===== src/rtl/puzzle_move_engine_if.sv =====
// Controller handshake plus register-file bus of the 8-puzzle move engine.
interface puzzle_move_engine_if;
  logic       start;
  logic [1:0] dir;
  logic       busy;
  logic       done;
  logic [1:0] status;
  logic       solved;
  logic [3:0] blank_pos;
  logic [4:0] rf_raddr;
  logic [7:0] rf_rdata;
  logic [4:0] rf_waddr;
  logic [7:0] rf_wdata;
  logic       rf_we;

  modport master (
    input  start, dir, rf_rdata,
    output busy, done, status, solved, blank_pos,
           rf_raddr, rf_waddr, rf_wdata, rf_we
  );

  modport slave (
    output start, dir, rf_rdata,
    input  busy, done, status, solved, blank_pos,
           rf_raddr, rf_waddr, rf_wdata, rf_we
  );
endinterface


===== src/rtl/puzzle_move_engine.sv =====
// 8-puzzle move engine: reads the packed board, moves the blank one step,
// writes the board back and bumps the saturating depth byte.
module puzzle_move_engine #(
  parameter logic [4:0]  BOARD_BASE = 5'd0,
  parameter logic [4:0]  DEPTH_ADDR = 5'd5,
  parameter logic [35:0] IDEAL      = 36'h123456780
) (
  input  logic clk,
  input  logic rst_n,
  puzzle_move_engine_if.master bus
);

  typedef enum logic [2:0] {IDLE, READ, FIND, WRITE, DEPTH, DONE} state_t;

  state_t      state;
  logic [35:0] board;   // position p lives in bits [35-4p -: 4]
  logic [1:0]  dir_q;
  logic [2:0]  idx;
  logic [1:0]  st_q;
  logic [3:0]  bp_q;
  logic        sv_q;

  // Byte k of the packed file image; byte 4 carries pos 8 in its high nibble.
  function automatic logic [7:0] byte_of(input logic [35:0] b, input logic [2:0] i);
    if (i == 3'd4) return {b[3:0], 4'h0};
    return b[35-8*int'(i) -: 8];
  endfunction

  logic [3:0]  zcnt;
  int          bpos;
  int          tgt;
  logic        legal;
  logic [35:0] nboard;
  logic [1:0]  find_st;
  logic        fsolved;

  // Blank search, legality check and swap on the captured board.
  always_comb begin
    zcnt    = '0;
    bpos    = 0;
    tgt     = 0;
    legal   = 1'b0;
    nboard  = board;
    for (int p = 8; p >= 0; p--) begin
      if (board[35-4*p -: 4] == 4'h0) begin
        zcnt = zcnt + 4'd1;
        bpos = p;
      end
    end
    case (dir_q)
      2'b00: begin legal = (bpos / 3) > 0; tgt = bpos - 3; end
      2'b01: begin legal = (bpos / 3) < 2; tgt = bpos + 3; end
      2'b10: begin legal = (bpos % 3) > 0; tgt = bpos - 1; end
      default: begin legal = (bpos % 3) < 2; tgt = bpos + 1; end
    endcase
    if (zcnt != 4'd1)  find_st = 2'b10;
    else if (!legal)   find_st = 2'b01;
    else               find_st = 2'b00;
    if (find_st == 2'b00) begin
      nboard[35-4*bpos -: 4] = board[35-4*tgt -: 4];
      nboard[35-4*tgt -: 4]  = 4'h0;
    end
    fsolved = (find_st != 2'b10) && (nboard == IDEAL);
  end

  // Command sequencer; every bus output is registered.  The read port is
  // parked on the depth byte from FIND onward so its incremented value is
  // ready as registered write data for the DEPTH cycle.
  always_ff @(posedge clk) begin
    if (!rst_n) begin
      state         <= IDLE;
      board         <= '0;
      dir_q         <= '0;
      idx           <= '0;
      st_q          <= '0;
      bp_q          <= '0;
      sv_q          <= 1'b0;
      bus.busy      <= 1'b0;
      bus.done      <= 1'b0;
      bus.status    <= '0;
      bus.solved    <= 1'b0;
      bus.blank_pos <= '0;
      bus.rf_raddr  <= '0;
      bus.rf_waddr  <= '0;
      bus.rf_wdata  <= '0;
      bus.rf_we     <= 1'b0;
    end else begin
      case (state)
        IDLE: begin
          bus.done  <= 1'b0;
          bus.rf_we <= 1'b0;
          if (bus.start) begin
            dir_q        <= bus.dir;
            bus.busy     <= 1'b1;
            idx          <= '0;
            bus.rf_raddr <= BOARD_BASE;
            state        <= READ;
          end
        end
        READ: begin
          if (idx == 3'd4) begin
            board[3:0]   <= bus.rf_rdata[7:4];
            bus.rf_raddr <= DEPTH_ADDR;
            idx          <= '0;
            state        <= FIND;
          end else begin
            board[35-8*int'(idx) -: 8] <= bus.rf_rdata;
            bus.rf_raddr <= bus.rf_raddr + 5'd1;
            idx          <= idx + 3'd1;
          end
        end
        FIND: begin
          st_q <= find_st;
          bp_q <= 4'(bpos);
          sv_q <= fsolved;
          if (find_st == 2'b00) begin
            board        <= nboard;
            bus.rf_we    <= 1'b1;
            bus.rf_waddr <= BOARD_BASE;
            bus.rf_wdata <= byte_of(nboard, 3'd0);
            idx          <= '0;
            state        <= WRITE;
          end else begin
            bus.done      <= 1'b1;
            bus.status    <= find_st;
            bus.blank_pos <= 4'(bpos);
            bus.solved    <= fsolved;
            state         <= DONE;
          end
        end
        WRITE: begin
          if (idx == 3'd4) begin
            bus.rf_waddr <= DEPTH_ADDR;
            bus.rf_wdata <= (bus.rf_rdata == 8'hFF) ? 8'hFF : bus.rf_rdata + 8'd1;
            state        <= DEPTH;
          end else begin
            bus.rf_waddr <= bus.rf_waddr + 5'd1;
            bus.rf_wdata <= byte_of(board, idx + 3'd1);
            idx          <= idx + 3'd1;
          end
        end
        DEPTH: begin
          bus.rf_we     <= 1'b0;
          bus.done      <= 1'b1;
          bus.status    <= st_q;
          bus.blank_pos <= bp_q;
          bus.solved    <= sv_q;
          state         <= DONE;
        end
        DONE: begin
          bus.done <= 1'b0;
          bus.busy <= 1'b0;
          state    <= IDLE;
        end
        default: state <= IDLE;
      endcase
    end
  end

endmodule


===== src/flat_wrapper.sv =====
// flat-port wrapper written by rule: the top's interface ports become plain ports
module puzzle_move_engine_flat 
#(
  parameter logic [4:0]  BOARD_BASE = 5'd0,
  parameter logic [4:0]  DEPTH_ADDR = 5'd5,
  parameter logic [35:0] IDEAL      = 36'h123456780
)
  (clk, rst_n, bus_start, bus_dir, bus_rf_rdata, bus_busy, bus_done, bus_status, bus_solved, bus_blank_pos, bus_rf_raddr, bus_rf_waddr, bus_rf_wdata, bus_rf_we);
  puzzle_move_engine_if bus_i ();
  input  logic clk;
  input  logic rst_n;
  input wire logic [$bits(bus_i.start)-1:0] bus_start;
  input wire logic [$bits(bus_i.dir)-1:0] bus_dir;
  input wire logic [$bits(bus_i.rf_rdata)-1:0] bus_rf_rdata;
  output wire logic [$bits(bus_i.busy)-1:0] bus_busy;
  output wire logic [$bits(bus_i.done)-1:0] bus_done;
  output wire logic [$bits(bus_i.status)-1:0] bus_status;
  output wire logic [$bits(bus_i.solved)-1:0] bus_solved;
  output wire logic [$bits(bus_i.blank_pos)-1:0] bus_blank_pos;
  output wire logic [$bits(bus_i.rf_raddr)-1:0] bus_rf_raddr;
  output wire logic [$bits(bus_i.rf_waddr)-1:0] bus_rf_waddr;
  output wire logic [$bits(bus_i.rf_wdata)-1:0] bus_rf_wdata;
  output wire logic [$bits(bus_i.rf_we)-1:0] bus_rf_we;
  assign bus_i.start = bus_start;
  assign bus_i.dir = bus_dir;
  assign bus_i.rf_rdata = bus_rf_rdata;
  assign bus_busy = bus_i.busy;
  assign bus_done = bus_i.done;
  assign bus_status = bus_i.status;
  assign bus_solved = bus_i.solved;
  assign bus_blank_pos = bus_i.blank_pos;
  assign bus_rf_raddr = bus_i.rf_raddr;
  assign bus_rf_waddr = bus_i.rf_waddr;
  assign bus_rf_wdata = bus_i.rf_wdata;
  assign bus_rf_we = bus_i.rf_we;
  puzzle_move_engine #(.BOARD_BASE(BOARD_BASE), .DEPTH_ADDR(DEPTH_ADDR), .IDEAL(IDEAL)) u_core (.clk(clk), .rst_n(rst_n), .bus(bus_i));
endmodule

===== config.mk =====
export PLATFORM = asap7
export DESIGN_NAME = puzzle_move_engine_flat
export DESIGN_NICKNAME = d
export VERILOG_FILES = /design/src/rtl/puzzle_move_engine_if.sv /design/src/rtl/puzzle_move_engine.sv /design/src/flat_wrapper.sv
export SDC_FILE = /design/constraint.sdc
export NUM_CORES = 1
export LEC_CHECK = 0
export BUFFER_PORTS_ARGS = -buffer_cell BUFx3_ASAP7_75t_R
export CORE_MARGIN = 3
export CORE_UTILIZATION = 60
export CORNER = TC
export CTS_CLUSTER_DIAMETER = 50
export DETAILED_ROUTE_END_ITERATION = 12
export GPL_TIMING_DRIVEN = 0
export PLACE_DENSITY = 0.79
export SLEW_MARGIN = 20
export SYNTH_ARGS = -nofsm -noshare
export SYNTH_HDL_FRONTEND = slang
export SYNTH_SLANG_ARGS = --single-unit

===== constraint.sdc =====
# times in ps, capacitances in fF
create_clock -name clk -period 860 [get_ports clk]
set_input_delay 43 -clock clk [delete_from_list [all_inputs] [get_ports clk]]
set_output_delay 43 -clock clk [all_outputs]
set_load 0.5 [all_outputs]

== After elaboration in Yosys (flattened, before gate mapping) ==
Index checks and enable logic that the tools add are counted.
W data, S select, Z words.

* Divide/modulo/power cells: 2
* Order comparisons: 4
* Shifts and indexed selects: 8
* Reduce and logical (&&, ||, !) cells: 34
* Equal/unequal tests: 20
* Muxes and demuxes: 68
* $add $sub $neg: 23

{| class="wikitable"
|+ Operators with widths
! kind !! number
|-
| $bwmux W36 || 3
|-
| $neg A32 Y33 || 3
|-
| $pmux W30 S3 || 1
|-
| $shift A4 B33 Y39 const A || 2
|-
| $mux W4 || 19
|-
| $mux W36 || 2
|-
| $pmux W36 S2 || 1
|-
| $gt A32 B1 Y1 const B || 2
|-
| $lt A32 B3 Y1 const B || 2
|-
| $shift A8 B33 Y43 const A || 1
|-
| $shiftx A43 B32 Y8 || 1
|-
| $shiftx A8 B33 Y43 || 1
|-
| $mux W8 || 5
|-
| $shiftx A39 B32 Y4 || 1
|-
| $shiftx A4 B33 Y39 || 1
|-
| $shiftx A4 B33 Y39 const A || 1
|-
| $eq A36 B33 Y1 const B || 1
|-
| $logic_not A4 Y1 || 9
|-
| $div A32 B3 Y32 const B || 1
|-
| $mod A32 B3 Y32 const B || 1
|-
| $mux W32 || 1
|-
| $sub A7 B32 Y32 const A || 1
|-
| $add A4 B1 Y4 const B || 7
|-
| $mux W3 || 8
|-
| other kinds (39) || 84
|}

* Register bits after elaboration: 79
* Output and inout bits: 28
* Input bits: 13

== Longest topological paths before layout ==
Gate-level depths: netlist of the first run.

* Word-level depth: 26
* Gate-level depth with buffers: 17

== Least setup slack after synthesis of the first run ==
No wires, ideal clock.

* Path type: register -> register
* Start point: register u_core.board[31]
* End point: register, netlist name u_core.bus.solved
* Clock period less this slack: 615.7 ps
* Path slack: 244.3 ps
* Stages on the path, launching flop included: 17
* Arrival: 597.4 ps
* Buffers on the path: 3
* Cell sequence: DFFHQNx1 -> AND4x1 -> OR4x1 -> AO21x1 -> INVx2 -> FAx1 -> BUFx2 -> OR5x1 -> BUFx6f -> OR2x2 -> AO221x1 -> BUFx6f -> OAI22x1 -> OA221x2 -> AND5x1 -> AND5x1 -> AO22x2

{| class="wikitable"
|+ RTL lines
! element !! RTL line !! RTL
|-
| from (decl) || puzzle_move_engine.sv:16 || <nowiki>logic [35:0] board;</nowiki>
|-
| from (signal, indexed assignment) || puzzle_move_engine.sv:107 || <nowiki>board[35-8*int'(idx) -: 8] <= bus.rf_rdata;</nowiki>
|-
| from (signal assigned) || puzzle_move_engine.sv:117 || <nowiki>board <= nboard;</nowiki>
|}

==> out/summary.md, run 1 <==
The flow ran to the end, and the final reports show no timing, DRC or antenna violations. In this run the tool buffered the top-level ports with 38 buffer cells. The master of the slowest instance on the critical path was DFFHQNx1_ASAP7_75t_R. The floorplan step defined a die boundary enclosing 348 µm². The repair_antennas step left the layout with diodes totalling 0.

In this run the worst path has a maximum fanout of 9. The total wire length is 2830 µm, and the count of unresolved DRC violations after routing is 0. The worst-case IR drop observed on VDD is 0.922 mV. At the pin with the least slew margin, the transition time is 98.2 ps. The final critical-path required period is 705 ps. The biggest area consumer among synthesized cells is DFFHQNx1_ASAP7_75t_R. The detailed router finished its first iteration with 421 violations. Setup repair after global routing left no endpoint under its margin. The startpoint type of the worst setup path was a register.

Across all layers, the routed design uses 8698 vias. The area growth from synthesis to layout is 8.13%. The number of clock buffers inserted by TritonCTS is 9, and the highest clock rate is 1420 MHz. The worst hold path passes through 2 cells. The first global-routing pass estimated 4130 µm of wire.

The power per standard cell area is 2860 nW/µm², and the number of resized instances in the post-cts repair step is 0. For the count of final hold-check violations, the log shows 0. Entering global routing, the biggest net connects 13 pins.

The least setup slack across all paths after layout is 155 ps, and the post-route fraction of the period consumed by the critical path is 0.820. Once placement finished, the instance area stood at 102 µm². Counting every instance in the synthesized netlist gives 812. Traced cell by cell, the critical path runs through AND4x1, OR4x1, AO21x1, INVx2, FAx1, BUFx2, OR5x1, BUFx6f, OA21x2, AOI221x1, AO32x1, AND2x2, AND5x1, AND5x1, AO22x2. After detailed routing, the average wire length per cell comes to 2.97 µm. The proportion of register bits with asynchronous set or reset after synthesis is 0. The yosys synthesis warning count was 1; the number of register bits inferred by synthesis was 79. The mean instance size in the synthesized netlist is 0.118 µm², and the leakage power of the design is 0.104 µW. The most common cell in the synthesized netlist is INVx1_ASAP7_75t_R. In this run, distinct cell masters in the synthesized netlist total 45. The aggregate global routing overflow is 0.

The endpoint class of the critical path is a register. From left edge to right edge, the die measures 18.6 µm. The number of nets handed over by synthesis was 826. The run gives 0.240 as the sequential cell area fraction in the yosys report. The cell area that synthesis handed to floorplanning was 95.9 µm².

Setup violations remaining at the end of the flow were counted as 0. The net count of the finished layout is 875. The logs give 7475 for the via count of the first global-routing pass and 162 ps for the worst slack after detailed placement. The run gives 2 as the largest buffer count on any clock path.

The clock-pin slew reported for the worst setup and hold paths after clock tree synthesis came out at 24 ps. The initial standard-cell utilization of the core is 0.627, and the vertical die dimension is 18.6 µm. Summed over all nets, the half-perimeter wirelength after detailed placement is 2210 µm. The number of detailed-route iterations in the first pass is 4, and the quantity of hold-fixing buffers added after cts is 0. The count of nets left with antenna violations once routing finished came out at 0.

Data on the critical path arrives at its endpoint at 760 ps. The worst hold path belongs to the class input pin to register. By area the synthesized netlist is led by DFFHQNx1_ASAP7_75t_R, OA211x2_ASAP7_75t_R, NAND2x1_ASAP7_75t_R. Dominant synthesized flop cell: DFFHQNx1_ASAP7_75t_R. In this design, the stage delay of the slowest critical-path cell is 81 ps.

The commonest cells after synthesis are INVx1_ASAP7_75t_R, DFFHQNx1_ASAP7_75t_R, NAND2x1_ASAP7_75t_R. The routability congestion estimate is 0.688. Dividing the detail-routed via count by the number of cells gives 9.12. The tools report the overall track demand over capacity in global routing as 0.0939. The tool flagged a number of max-cap violations equal to 0. Measured in cells, the most critical reg-to-reg path has a length of 15. The number of sinks handled by clock tree synthesis came out at 79. Final hold analysis gives a worst-case slack of 6.08 ps.

The area share of the leading cell type in the synthesized netlist came out at 0.240. The most common cell type on the critical path is AND5x1_ASAP7_75t_R. The total area inside the core boundary comes to 153 µm². The tools report the number of levels in the clock H-tree as 3. Clock tree synthesis selected as its root buffer the cell BUFx4_ASAP7_75t_R. Adding up every negative setup slack in the final design gives 0 ps. TritonCTS built the clock tree. The share of post-route cells with drive strength above 1 came out at 0.383.

The later pin in the worst-skew pair is clocked with a latency of 67 ps. For the worst slew margin relative to its limit, the log shows 0.693. The tools report the required time of the worst setup path as 914 ps. Max-slew violation total from the final report: 0. The critical path is of the register to register type. The finished cells cover 104 µm². During I/O placement, the number of pins put on the boundary was 41. The run gives 45 as the row count. Summing internal, switching and leakage power gives 296 µW. Once the clock tree was built, the setup fixing pass inserted 0 buffers.

The clock arrives with 5.93 ps of skew.
[sequential cells by signal, summed over array words and instances, names as in the netlist, 2 cells and up]
name and flops:
u_core.bus.status 2, u_core.bus.blank_pos 4, u_core.idx 3, u_core.bp_q 4, u_core.bus.rf_raddr 5, u_core.st_q 2
u_core.board 36, u_core.bus.rf_wdata 8, u_core.bus.rf_waddr 5, u_core.dir_q 2, u_core.state 3
[critical path, delay by kind of cell, from the launching register on]
family	cells	cell delay [ps]
AND/OR/NAND/NOR	6	266
AO/OA/AOI/OAI	5	183
buffers and inverters	3	84
flip-flops	1	81
adder cells (fa/ha/maj)	1	72
[power breakdown]
group	total (µW)	internal [µW]	switching, µW
registers	116	112	4.31
clock network	77.6	39.2	38.4
logic	103	46.0	56.6
[routing by layer]
layer,GRT usage,wire (µm),vias up
M7,0,0,-
M6,0,18,0
M5,0.0254,134,18
M4,0.0325,457,151
M3,0.198,1370,930
M2,0.197,854,4505
M1,-,-,3094
[final timing paths]
path	to	start	slack, ps
worst max-delay path	u_core.bus.solved	u_core.board[30]	155
worst min-delay path	u_core.dir_q[1]	bus_dir[1]	6
worst max register to register	u_core.bus.solved	u_core.board[30]	155
worst min register to register	u_core.bus.blank_pos[1]	u_core.bus.blank_pos[1]	60
[cells by family (layout without fill, tap and decap cells)]
| logic type | count (synthesis) | in the layout | share of synthesized area |
|---|---|---|---|
| and+or+nand+nor | 282 | 282 | 0.270 |
| buffers and inverters | 142 | 194 | 0.0903 |
| DFF | 79 | 79 | 0.240 |
| AOI/OAI and AO/OA | 297 | 297 | 0.380 |
| xor gates and xnor gates | 10 | 10 | 0.0167 |
| adders and majority gates | 2 | 2 | 0.00350 |
[per-stage QoR]
step           cells  utilization
2_1_floorplan    812            -
3_3_place_gp     940        0.666
3_5_place_dp     940        0.666
4_1_cts          954        0.678
5_1_grt          954        0.678
6_report         954        0.678
[layout by cell type (no fill, tap or decap), types with 3 or more instances in the layout]
| master | count |
|---|---|
| AO221x1_ASAP7_75t_R | 34 |
| OA211x2_ASAP7_75t_R | 67 |
| AND2x2_ASAP7_75t_R | 44 |
| BUFx4_ASAP7_75t_R | 9 |
| NOR2x1_ASAP7_75t_R | 30 |
| NOR3x1_ASAP7_75t_R | 3 |
| AOI22x1_ASAP7_75t_R | 7 |
| XOR2x2_ASAP7_75t_R | 4 |
| INVx1_ASAP7_75t_R | 82 |
| OR4x1_ASAP7_75t_R | 12 |
| XNOR2x2_ASAP7_75t_R | 6 |
| AND4x2_ASAP7_75t_R | 3 |
| NAND2x1_ASAP7_75t_R | 71 |
| AND3x1_ASAP7_75t_R | 50 |
| OAI21x1_ASAP7_75t_R | 26 |
| AND4x1_ASAP7_75t_R | 18 |
| OR3x1_ASAP7_75t_R | 23 |
| OA222x2_ASAP7_75t_R | 4 |
| OR2x2_ASAP7_75t_R | 17 |
| AOI221x1_ASAP7_75t_R | 5 |
| DFFHQNx1_ASAP7_75t_R | 79 |
| AO21x1_ASAP7_75t_R | 37 |
| BUFx4f_ASAP7_75t_R | 5 |
| BUFx2_ASAP7_75t_R | 43 |
| BUFx6f_ASAP7_75t_R | 6 |
| AOI21x1_ASAP7_75t_R | 6 |
| AO32x1_ASAP7_75t_R | 15 |
| AND5x1_ASAP7_75t_R | 6 |
| BUFx3_ASAP7_75t_R | 45 |
| OA22x2_ASAP7_75t_R | 9 |
| AOI211x1_ASAP7_75t_R | 11 |
| OAI22x1_ASAP7_75t_R | 12 |
| OA21x2_ASAP7_75t_R | 55 |
[cell type report]
type	count	area (µm²)
Buffer	59	5.02
Clock buffer	13	1.75
Clock inverter	1	0.102
Fill cell	861	49.2
Inverter	83	3.65
Multi-Input combinational cell	591	64.2
Sequential cell	79	23.0
Tap cell	90	2.62
Timing Repair Buffer	38	3.32
Note: power is estimated with default switching activity, not from simulation.
==> run 2, diff against run 1 <==
clock period = 680 ps   (was 860 ps; I/O delays follow)
==> run 2 against run 1 <==
Against the previous run:
- final cell count is 0.63% higher
- sequential power is 27% higher
- non-clock buffer count is 6 higher
- via count is 0.53% higher
- sequential share of layout area is 0.093 points lower
- clock power is 27% higher
- wire length stayed put
- first-iteration DRC count is 1.9% lower
- worst hold slack worse by 2.8 ps
- critical path type unchanged
==> out/summary.md, run 2 (synthesis results as in run 1) <==
Counting every sink on the clock net gives 79. In this run the power density over the cells is 3610 nW/µm². After the first detailed-routing iteration, the DRC count stood at 413. The maximum cell stage delay along the critical path was 75 ps.

No sink is reached through more buffers than the 2 on the longest clock path. The final layout contains 881 nets. For the half-perimeter wire length after detailed placement, the log shows 2210 µm. The top-level port count was 41. STA classifies the critical path endpoint as a register. Counting the buffers created by CTS gives 9.

The number of flip-flops under the largest register name is 36. Startpoint type of the worst setup path: a register. The initialized floorplan defines 45 standard-cell rows. Setup violations remaining at the end of the flow were counted as 0. The run gives 7498 as the via count of the first global-routing pass. The layout-stage area growth over the synthesis result came out at 8.73%. Required time of the worst setup path: 734 ps. For the total die area, the log shows 348 µm². The cell family contributing the most delay on the critical path is simple AND/OR/NAND/NOR gates.

The logs give 0 for the aggregate global routing overflow and 0.697 for the worst slew margin relative to its limit. VDD sags by at most 1.17 mV. After layout, the design draws a total of 377 µW. The number of levels in the clock H-tree was 3; the pin count of the biggest net entering global routing was 13.

The number of routed nets with antenna violations was 0; the worst slack after detailed placement was -18.2 ps. Leaving out fill and tap cells, the most frequent cells in the layout are INVx1_ASAP7_75t_R, DFFHQNx1_ASAP7_75t_R, NAND2x1_ASAP7_75t_R. Across the run, the number of max-cap violations was 0.

The initial standard-cell utilization of the core came out at 0.627. The overall track demand over capacity in global routing is 0.0941, and the routability congestion estimate is 0.688. TritonCTS built the clock tree. Port buffering added 38 buffers. Leaving out fill and tap cells, the most frequent cell in the layout is INVx1_ASAP7_75t_R.

The total via count after detailed routing is 8744, and the max-slew violation total from the final report is 0. The leakage power of the design was 0.105 µW; the slew at the pin closest to its max-slew limit was 97.0 ps. The share of post-route cells with drive strength above 1 works out to 0.391. Excluding fillers, the count of instances in the completed layout stands at 960.

The vertical die dimension came out at 18.6 µm. Walking the worst path, the cells encountered are AND4x1, BUFx3, OR4x1, AO21x1, INVx3, FAx1, BUFx3, OR5x1, BUFx6f, OR2x2, AO221x1, BUFx6f, OAI22x1, AND4x1, AND5x1, AND5x1, AO22x2. Count of final hold-check violations: 0. The clock reaches the later pin of the worst-skew pair after 67 ps. The post-route fraction of the period consumed by the critical path works out to 0.980. The critical path contains buffers and inverters numbering 5 combined. The flow ran to the end, and the final reports show no timing, DRC or antenna violations. Least setup slack across all paths after layout: 13.8 ps. For this design, the slowest cell found on the critical path is DFFHQNx1_ASAP7_75t_R. The most flop-heavy register is u_core.board.

The ratio of routed vias to standard cells was 9.11; the worst clock skew was 5.48 ps. The tools report the routed length on M4 as 407 µm. Setup repair after global routing left no endpoint under its margin.

Dividing the detail-routed wire length by the instance count gives 2.95 µm. The final layout contains routed wiring with a total length of 2830 µm. STA puts the critical path data arrival time at 720 ps. In this run the standard cell core region covers 153 µm².

The type of the worst min-delay path is input pin to register. The tools report the count of unresolved DRC violations after routing as 0. The routed design could run at a clock period as short as 666 ps.

The tools report the number of detailed-route iterations in the first pass as 4. After detailed routing, the M3 layer carries 1390 µm of wire. The root buffer cell chosen for the clock tree is BUFx4_ASAP7_75t_R. Along the worst path, the maximum fanout reaches 10. The repair_antennas step left the layout with diodes totalling 0.

The highest clock rate was 1500 MHz. The tools report the final core utilization as 0.682. The first global-routing pass estimated 4140 µm of wire. In the final routing, the length of wire on M2 measures 903 µm. Clock-pin slew reported for the worst setup and hold paths after clock tree synthesis: 25 ps.

The worst setup path is of the register to register kind. In the final layout, the registers with the most flip-flops are u_core.board (36), u_core.bus.rf_wdata (8). The die is 18.6 µm wide. In this run, placement finished with an instance count of 940.
==> run 2: final cells by class <==
class	count	area [µm²]
repair buffers	44	3.82
clock inverters	1	0.102
well taps	90	2.62
multi-input cells	591	64.2
fillers	863	48.6
inverters	83	3.66
plain buffers	59	5.03
clock buffers	13	1.75
flip-flops and latches	79	23.1
==> run 2: routing by layer <==
layer | global-route usage | vias up | part of all wire
M3 | 0.198 | 887 | 0.49
M7 | 0 | - | 0
M5 | 0.0257 | 8 | 0.042
M6 | 0 | 0 | 0.0025
M4 | 0.0312 | 132 | 0.14
M2 | 0.198 | 4611 | 0.32
M1 | - | 3106 | -
==> run 2: per-stage QoR <==
stage | hold WS [ps] | setup TNS [ps] | area, µm²
after floorplan | 47.1 | 0 | 95.9
after global placement | 58.2 | -21.1 | 102
after detailed placement | 58.9 | -34.2 | 102
after CTS | 1.52 | 0 | 104
after global routing | 0.727 | 0 | 104
final | 3.30 | 0 | 104
==> run 2: power breakdown <==
part / total (µW) / internal [µW] / leakage, µW / switching (µW)
combinational: 131 / 59.4 / 0.0850 / 71.9
sequential: 147 / 141 / 0.0175 / 5.46
clock: 98.3 / 49.6 / 0.00243 / 48.8
==> run 2: path summary, 6_finish.rpt <==
| path | from | end | slack [ps] | depth (start not counted) |
|---|---|---|---|---|
| worst min register to register | u_core.bus.blank_pos[1] | u_core.bus.blank_pos[1] | 59 | 1 |
| worst min-delay path | rst_n | u_core.board[23] | 3 | 3 |
| worst max-delay path | u_core.board[32] | u_core.bus.solved | 14 | 17 |
| worst max register to register | u_core.board[32] | u_core.bus.solved | 14 | 17 |
==> run 2: worst register-to-register path, stage by stage, from the launching register on <==
cell and delay, ps:
DFFHQNx1_ASAP7_75t_R 75, AND4x1_ASAP7_75t_R 41, BUFx3_ASAP7_75t_R 30, OR4x1_ASAP7_75t_R 29, AO21x1_ASAP7_75t_R 31, INVx3_ASAP7_75t_R 21, FAx1_ASAP7_75t_R 72, BUFx3_ASAP7_75t_R 32
OR5x1_ASAP7_75t_R 47, BUFx6f_ASAP7_75t_R 23, OR2x2_ASAP7_75t_R 25, AO221x1_ASAP7_75t_R 35, BUFx6f_ASAP7_75t_R 25, OAI22x1_ASAP7_75t_R 19, AND4x1_ASAP7_75t_R 38, AND5x1_ASAP7_75t_R 39
AND5x1_ASAP7_75t_R 46, AO22x2_ASAP7_75t_R 26
==> run 2: repair_timing <==
action,CTS,global route
resized for setup,3,2
hold endpoints to repair,2,0
setup buffers,2,2
pin swaps,0,2
endpoints found under the setup margin,2,2
gates cloned,0,0
hold buffers,2,0
==> run 3, diff against run 2 <==
ABC_AREA = 1   (was not set)
ABC_CLOCK_PERIOD_IN_PS = 680   (was not set)
PLACE_DENSITY = 0.78   (was 0.79)
==> run 3 against run 2 <==
Against the previous run:
- synthesized cell count grew 32%
- register-to-register slack improved by 6 ps
- flip-flop and latch count is the same
- clock skew grew 0.61 ps
- sequential power increased by 3%
- cell area up 25%
- global-route usage is essentially flat
- worst hold slack better by 5.3 ps
- maximum frequency is 0.88% higher
- largest power group is now combinational logic
- highest routed layer unchanged
==> out/summary.md, run 3 <==
The flow ran to the end, and the final reports show no timing, DRC or antenna violations. In this run the core area contains 51 standard-cell rows. The area of the core was 194 µm². Dividing the detail-routed wire length by the instance count gives 2.63 µm.

The master of the slowest instance on the critical path was DFFHQNx1_ASAP7_75t_R. The number of placed instances, taps included, is 1215. The tightest min-delay check is of the input pin to register type. The filler cells instantiated in the layout total 1131. For the worst setup path, the data arrival time is 724 ps. Before CTS, the worst setup slack after placement is -2.17 ps. The tools report the number of sinks handled by clock tree synthesis as 79. The max-slew violation total from the final report is 0.

For the finished layout, the period the worst path requires is 660 ps. The cell family contributing the most delay on the critical path was simple AND/OR/NAND/NOR gates. The global routing M2 resource utilization was 0.207. When the netlist entered floorplanning its net count stood at 1088. Entering global routing, the biggest net connects 16 pins. The dominant synthesized flop cell is DFFHQNx1_ASAP7_75t_R. The register with the most flip-flops in the layout has 36 of them.

The tools report the startpoint type of the worst setup path as a register. Area share of the leading cell type in the synthesized netlist: 0.191. The routability congestion estimate came out at 0.640.

The tools report the endpoint class of the critical path as a register. Non-filler instance count after layout: 1239. Count of final hold-check violations: 0.

Power spread over the standard cell area amounts to 3830 nW/µm². The count of nets left with antenna violations once routing finished came out at 0. Layout-stage area growth over the synthesis result: 8.19%. By area the synthesized netlist is led by DFFHQNx1_ASAP7_75t_R, NOR2x1_ASAP7_75t_R, NAND2x1_ASAP7_75t_R. The via count of the first global-routing pass is 8850, and the leakage power of the design is 0.120 µW.

The number of buffer and inverter instances along the worst setup path is 3, and the required time of the worst setup path is 744 ps. The worst hold-check slack is 8.61 ps. Ranked by flip-flop count, first place goes to u_core.board.

The proportion of register bits with asynchronous set or reset after synthesis is 0. The yosys synthesis warning count is 1, and the number of register bits inferred by synthesis is 79. The most frequent standard cell in the layout excluding fill and tap cells is INVx1_ASAP7_75t_R. The mean instance size in the synthesized netlist works out to 0.112 µm². Summed over all layers, the routed wires come to 3260 µm.

The worst slew margin relative to its limit is 0.592. DFFHQNx1_ASAP7_75t_R takes more of the synthesized area than any other cell. The clock reaches the later pin of the worst-skew pair after 69 ps. The peak supply drop was 1.26 mV. Number of clock buffers inserted by TritonCTS: 9.

Clock skew on the completed layout was measured at 6.09 ps. The sequential cell area fraction in the yosys report came out at 0.191. The ratio of routed vias to standard cells came out at 8.12.

The run gives 0 as the final count of negative-setup-slack endpoints. The count of unresolved DRC violations after routing is 0. Of all nets on the critical path, the largest fanout is 8. The total die area is 407 µm², and the top-level port count is 41. The number of different library cells used by synthesis comes to 36. The share of post-route cells with drive strength above 1 works out to 0.235. The signal on the critical path passes through NAND2x1, NOR2x1, NOR2x1, NAND2x2, NAND2x2, INVx1, FAx1, INVx1, NOR3x1, NOR2x1, NAND2x2, NAND3x2, OAI21x1, BUFx3, NOR3x1, OAI21x1, NOR2x1, NAND2x1, NOR2x1, NAND3x1, NOR2x1, OAI21x1, AOI21x1. The total via count after detailed routing came out at 10100.

The maximum cell stage delay along the critical path was 85 ps; the final net count was 1146. The number of diodes was 0; the overall track demand over capacity in global routing was 0.0940. Initial standard-cell utilization of the core: 0.621. The H-tree generated during clock tree synthesis spans 3 levels. Number of detailed-route iterations in the first pass: 4.

After clock tree synthesis, the clock-pin slew on the worst setup and hold paths is 29 ps. In this run the clock root is driven by a BUFx4_ASAP7_75t_R. Summing every instance area after synthesis gives 120 µm².

After synthesis, the most frequently instantiated cells are INVx1_ASAP7_75t_R, NOR2x1_ASAP7_75t_R, NAND2x1_ASAP7_75t_R. The largest buffer count on any clock path was 2. The vertical die dimension was 20.2 µm. The run gives 19.7 ps as the least setup slack across all paths after layout.

Post-route fraction of the period consumed by the critical path: 0.971. In the layout the commonest cells are INVx1_ASAP7_75t_R, NOR2x1_ASAP7_75t_R, NAND2x1_ASAP7_75t_R. Counting every instance in the synthesized netlist gives 1074. The most common cell type on the critical path is NOR2x1_ASAP7_75t_R. The tool flagged a number of max-cap violations equal to 0. Static timing analysis puts the maximum clock frequency at 1510 MHz. The logs give 0.0321 for the M4 demand-to-capacity share in global routing and 0.188 for the global routing usage on M3. The largest registers in the layout are u_core.board (36), u_core.bus.rf_wdata (8). Setup repair after global routing left no endpoint under its margin. For the total negative slack, the log shows 0 ps.

TritonCTS built the clock tree. Most common cell in the synthesized netlist: INVx1_ASAP7_75t_R. The aggregate global routing overflow was 0. The category of the most critical setup path is register to register. The slew at the pin closest to its max-slew limit works out to 131 ps. The floorplan step set the die width to 20.2 µm.

M2 is the most crowded layer. Global-route wire length before repair: 4870 µm. The logs give 170 for the initial detailed-routing violation count and 2680 µm for the half-perimeter wire length after detailed placement. During placement, the flow inserted port buffers numbering 39.
## run 3: cell count changes after synthesis, sizes merged, moves of 18 or more
cell / previous run / this run
OAI21: 26 / 68
NOR2: 31 / 151
AO21: 38 / 84
AO221: 34 / 3
OA211: 67 / 25
AND3: 50 / 31
AND4: 21 / 3
INV: 83 / 147
AOI221: 5 / 26
AND2: 44 / 17
NAND3: 1 / 32
AOI21: 6 / 68
NAND2: 71 / 139
## run 3: power by group
part           internal (µW)  leakage [µW]  switching (µW)
clock network           51.7       0.00282            57.1
logic                   76.4        0.0993             164
registers                145        0.0175            5.79
## run 3: path summary, 6_finish.rpt
kind | startpoint | endpoint | slack (ps) | cells past startpoint
max | u_core.board[10] | u_core.bus.solved | 20 | 23
min | bus_dir[0] | u_core.dir_q[0] | 9 | 3
max reg2reg | u_core.board[10] | u_core.bus.solved | 20 | 23
min reg2reg | u_core.bus.rf_wdata[3] | u_core.bus.rf_wdata[3] | 62 | 1
## run 3: layout make-up
type | instances | area (µm²) | share of cell area
sequential | 79 | 23.1 | 0.177
clock inverter | 4 | 1.09 | 0.00839
multi-input combinational | 796 | 86.8 | 0.666
buffer | 52 | 4.04 | 0.0310
clock buffer | 12 | 1.68 | 0.0129
timing repair buffer | 47 | 4.08 | 0.0313
tap | 102 | 2.97 | 0.0228
inverter | 147 | 6.58 | 0.0504
## run 3: logic make-up after synthesis
| group | share of synthesized area |
|---|---|
| and+or+nand+nor | 0.357 |
| AOI/OAI and AO/OA | 0.351 |
| xor gates and xnor gates | 0.0106 |
| DFF | 0.191 |
| buffers and inverters | 0.0880 |
| adders and majority gates | 0.00169 |
## run 3: metal layers
layer	part of all wire	wire (µm)
M6	0.00031	1
M2	0.35	1130
M4	0.14	441
M5	0.043	141
M3	0.48	1550
M7	0	0
## run 3: timing repair
item,4_1_cts,5_1_grt
hold buffers,2,0
pin swaps,0,2
setup buffers,0,6
hold endpoints to repair,2,0
setup endpoints to repair,2,2
gates resized for setup,1,2
## run 3: worst min-delay path, cell delays in order
cell and delay, ps:
BUFx2_ASAP7_75t_R 15, BUFx3_ASAP7_75t_R 16, OA211x2_ASAP7_75t_R 29
## run 3: metrics by stage
step	cell area (µm²)	total power, µW	util
after floorplan	120	359	-
after global placement	127	389	0.654
after detailed placement	127	390	0.654
after CTS	130	494	0.669
after global routing	130	512	0.672
final	130	500	0.672
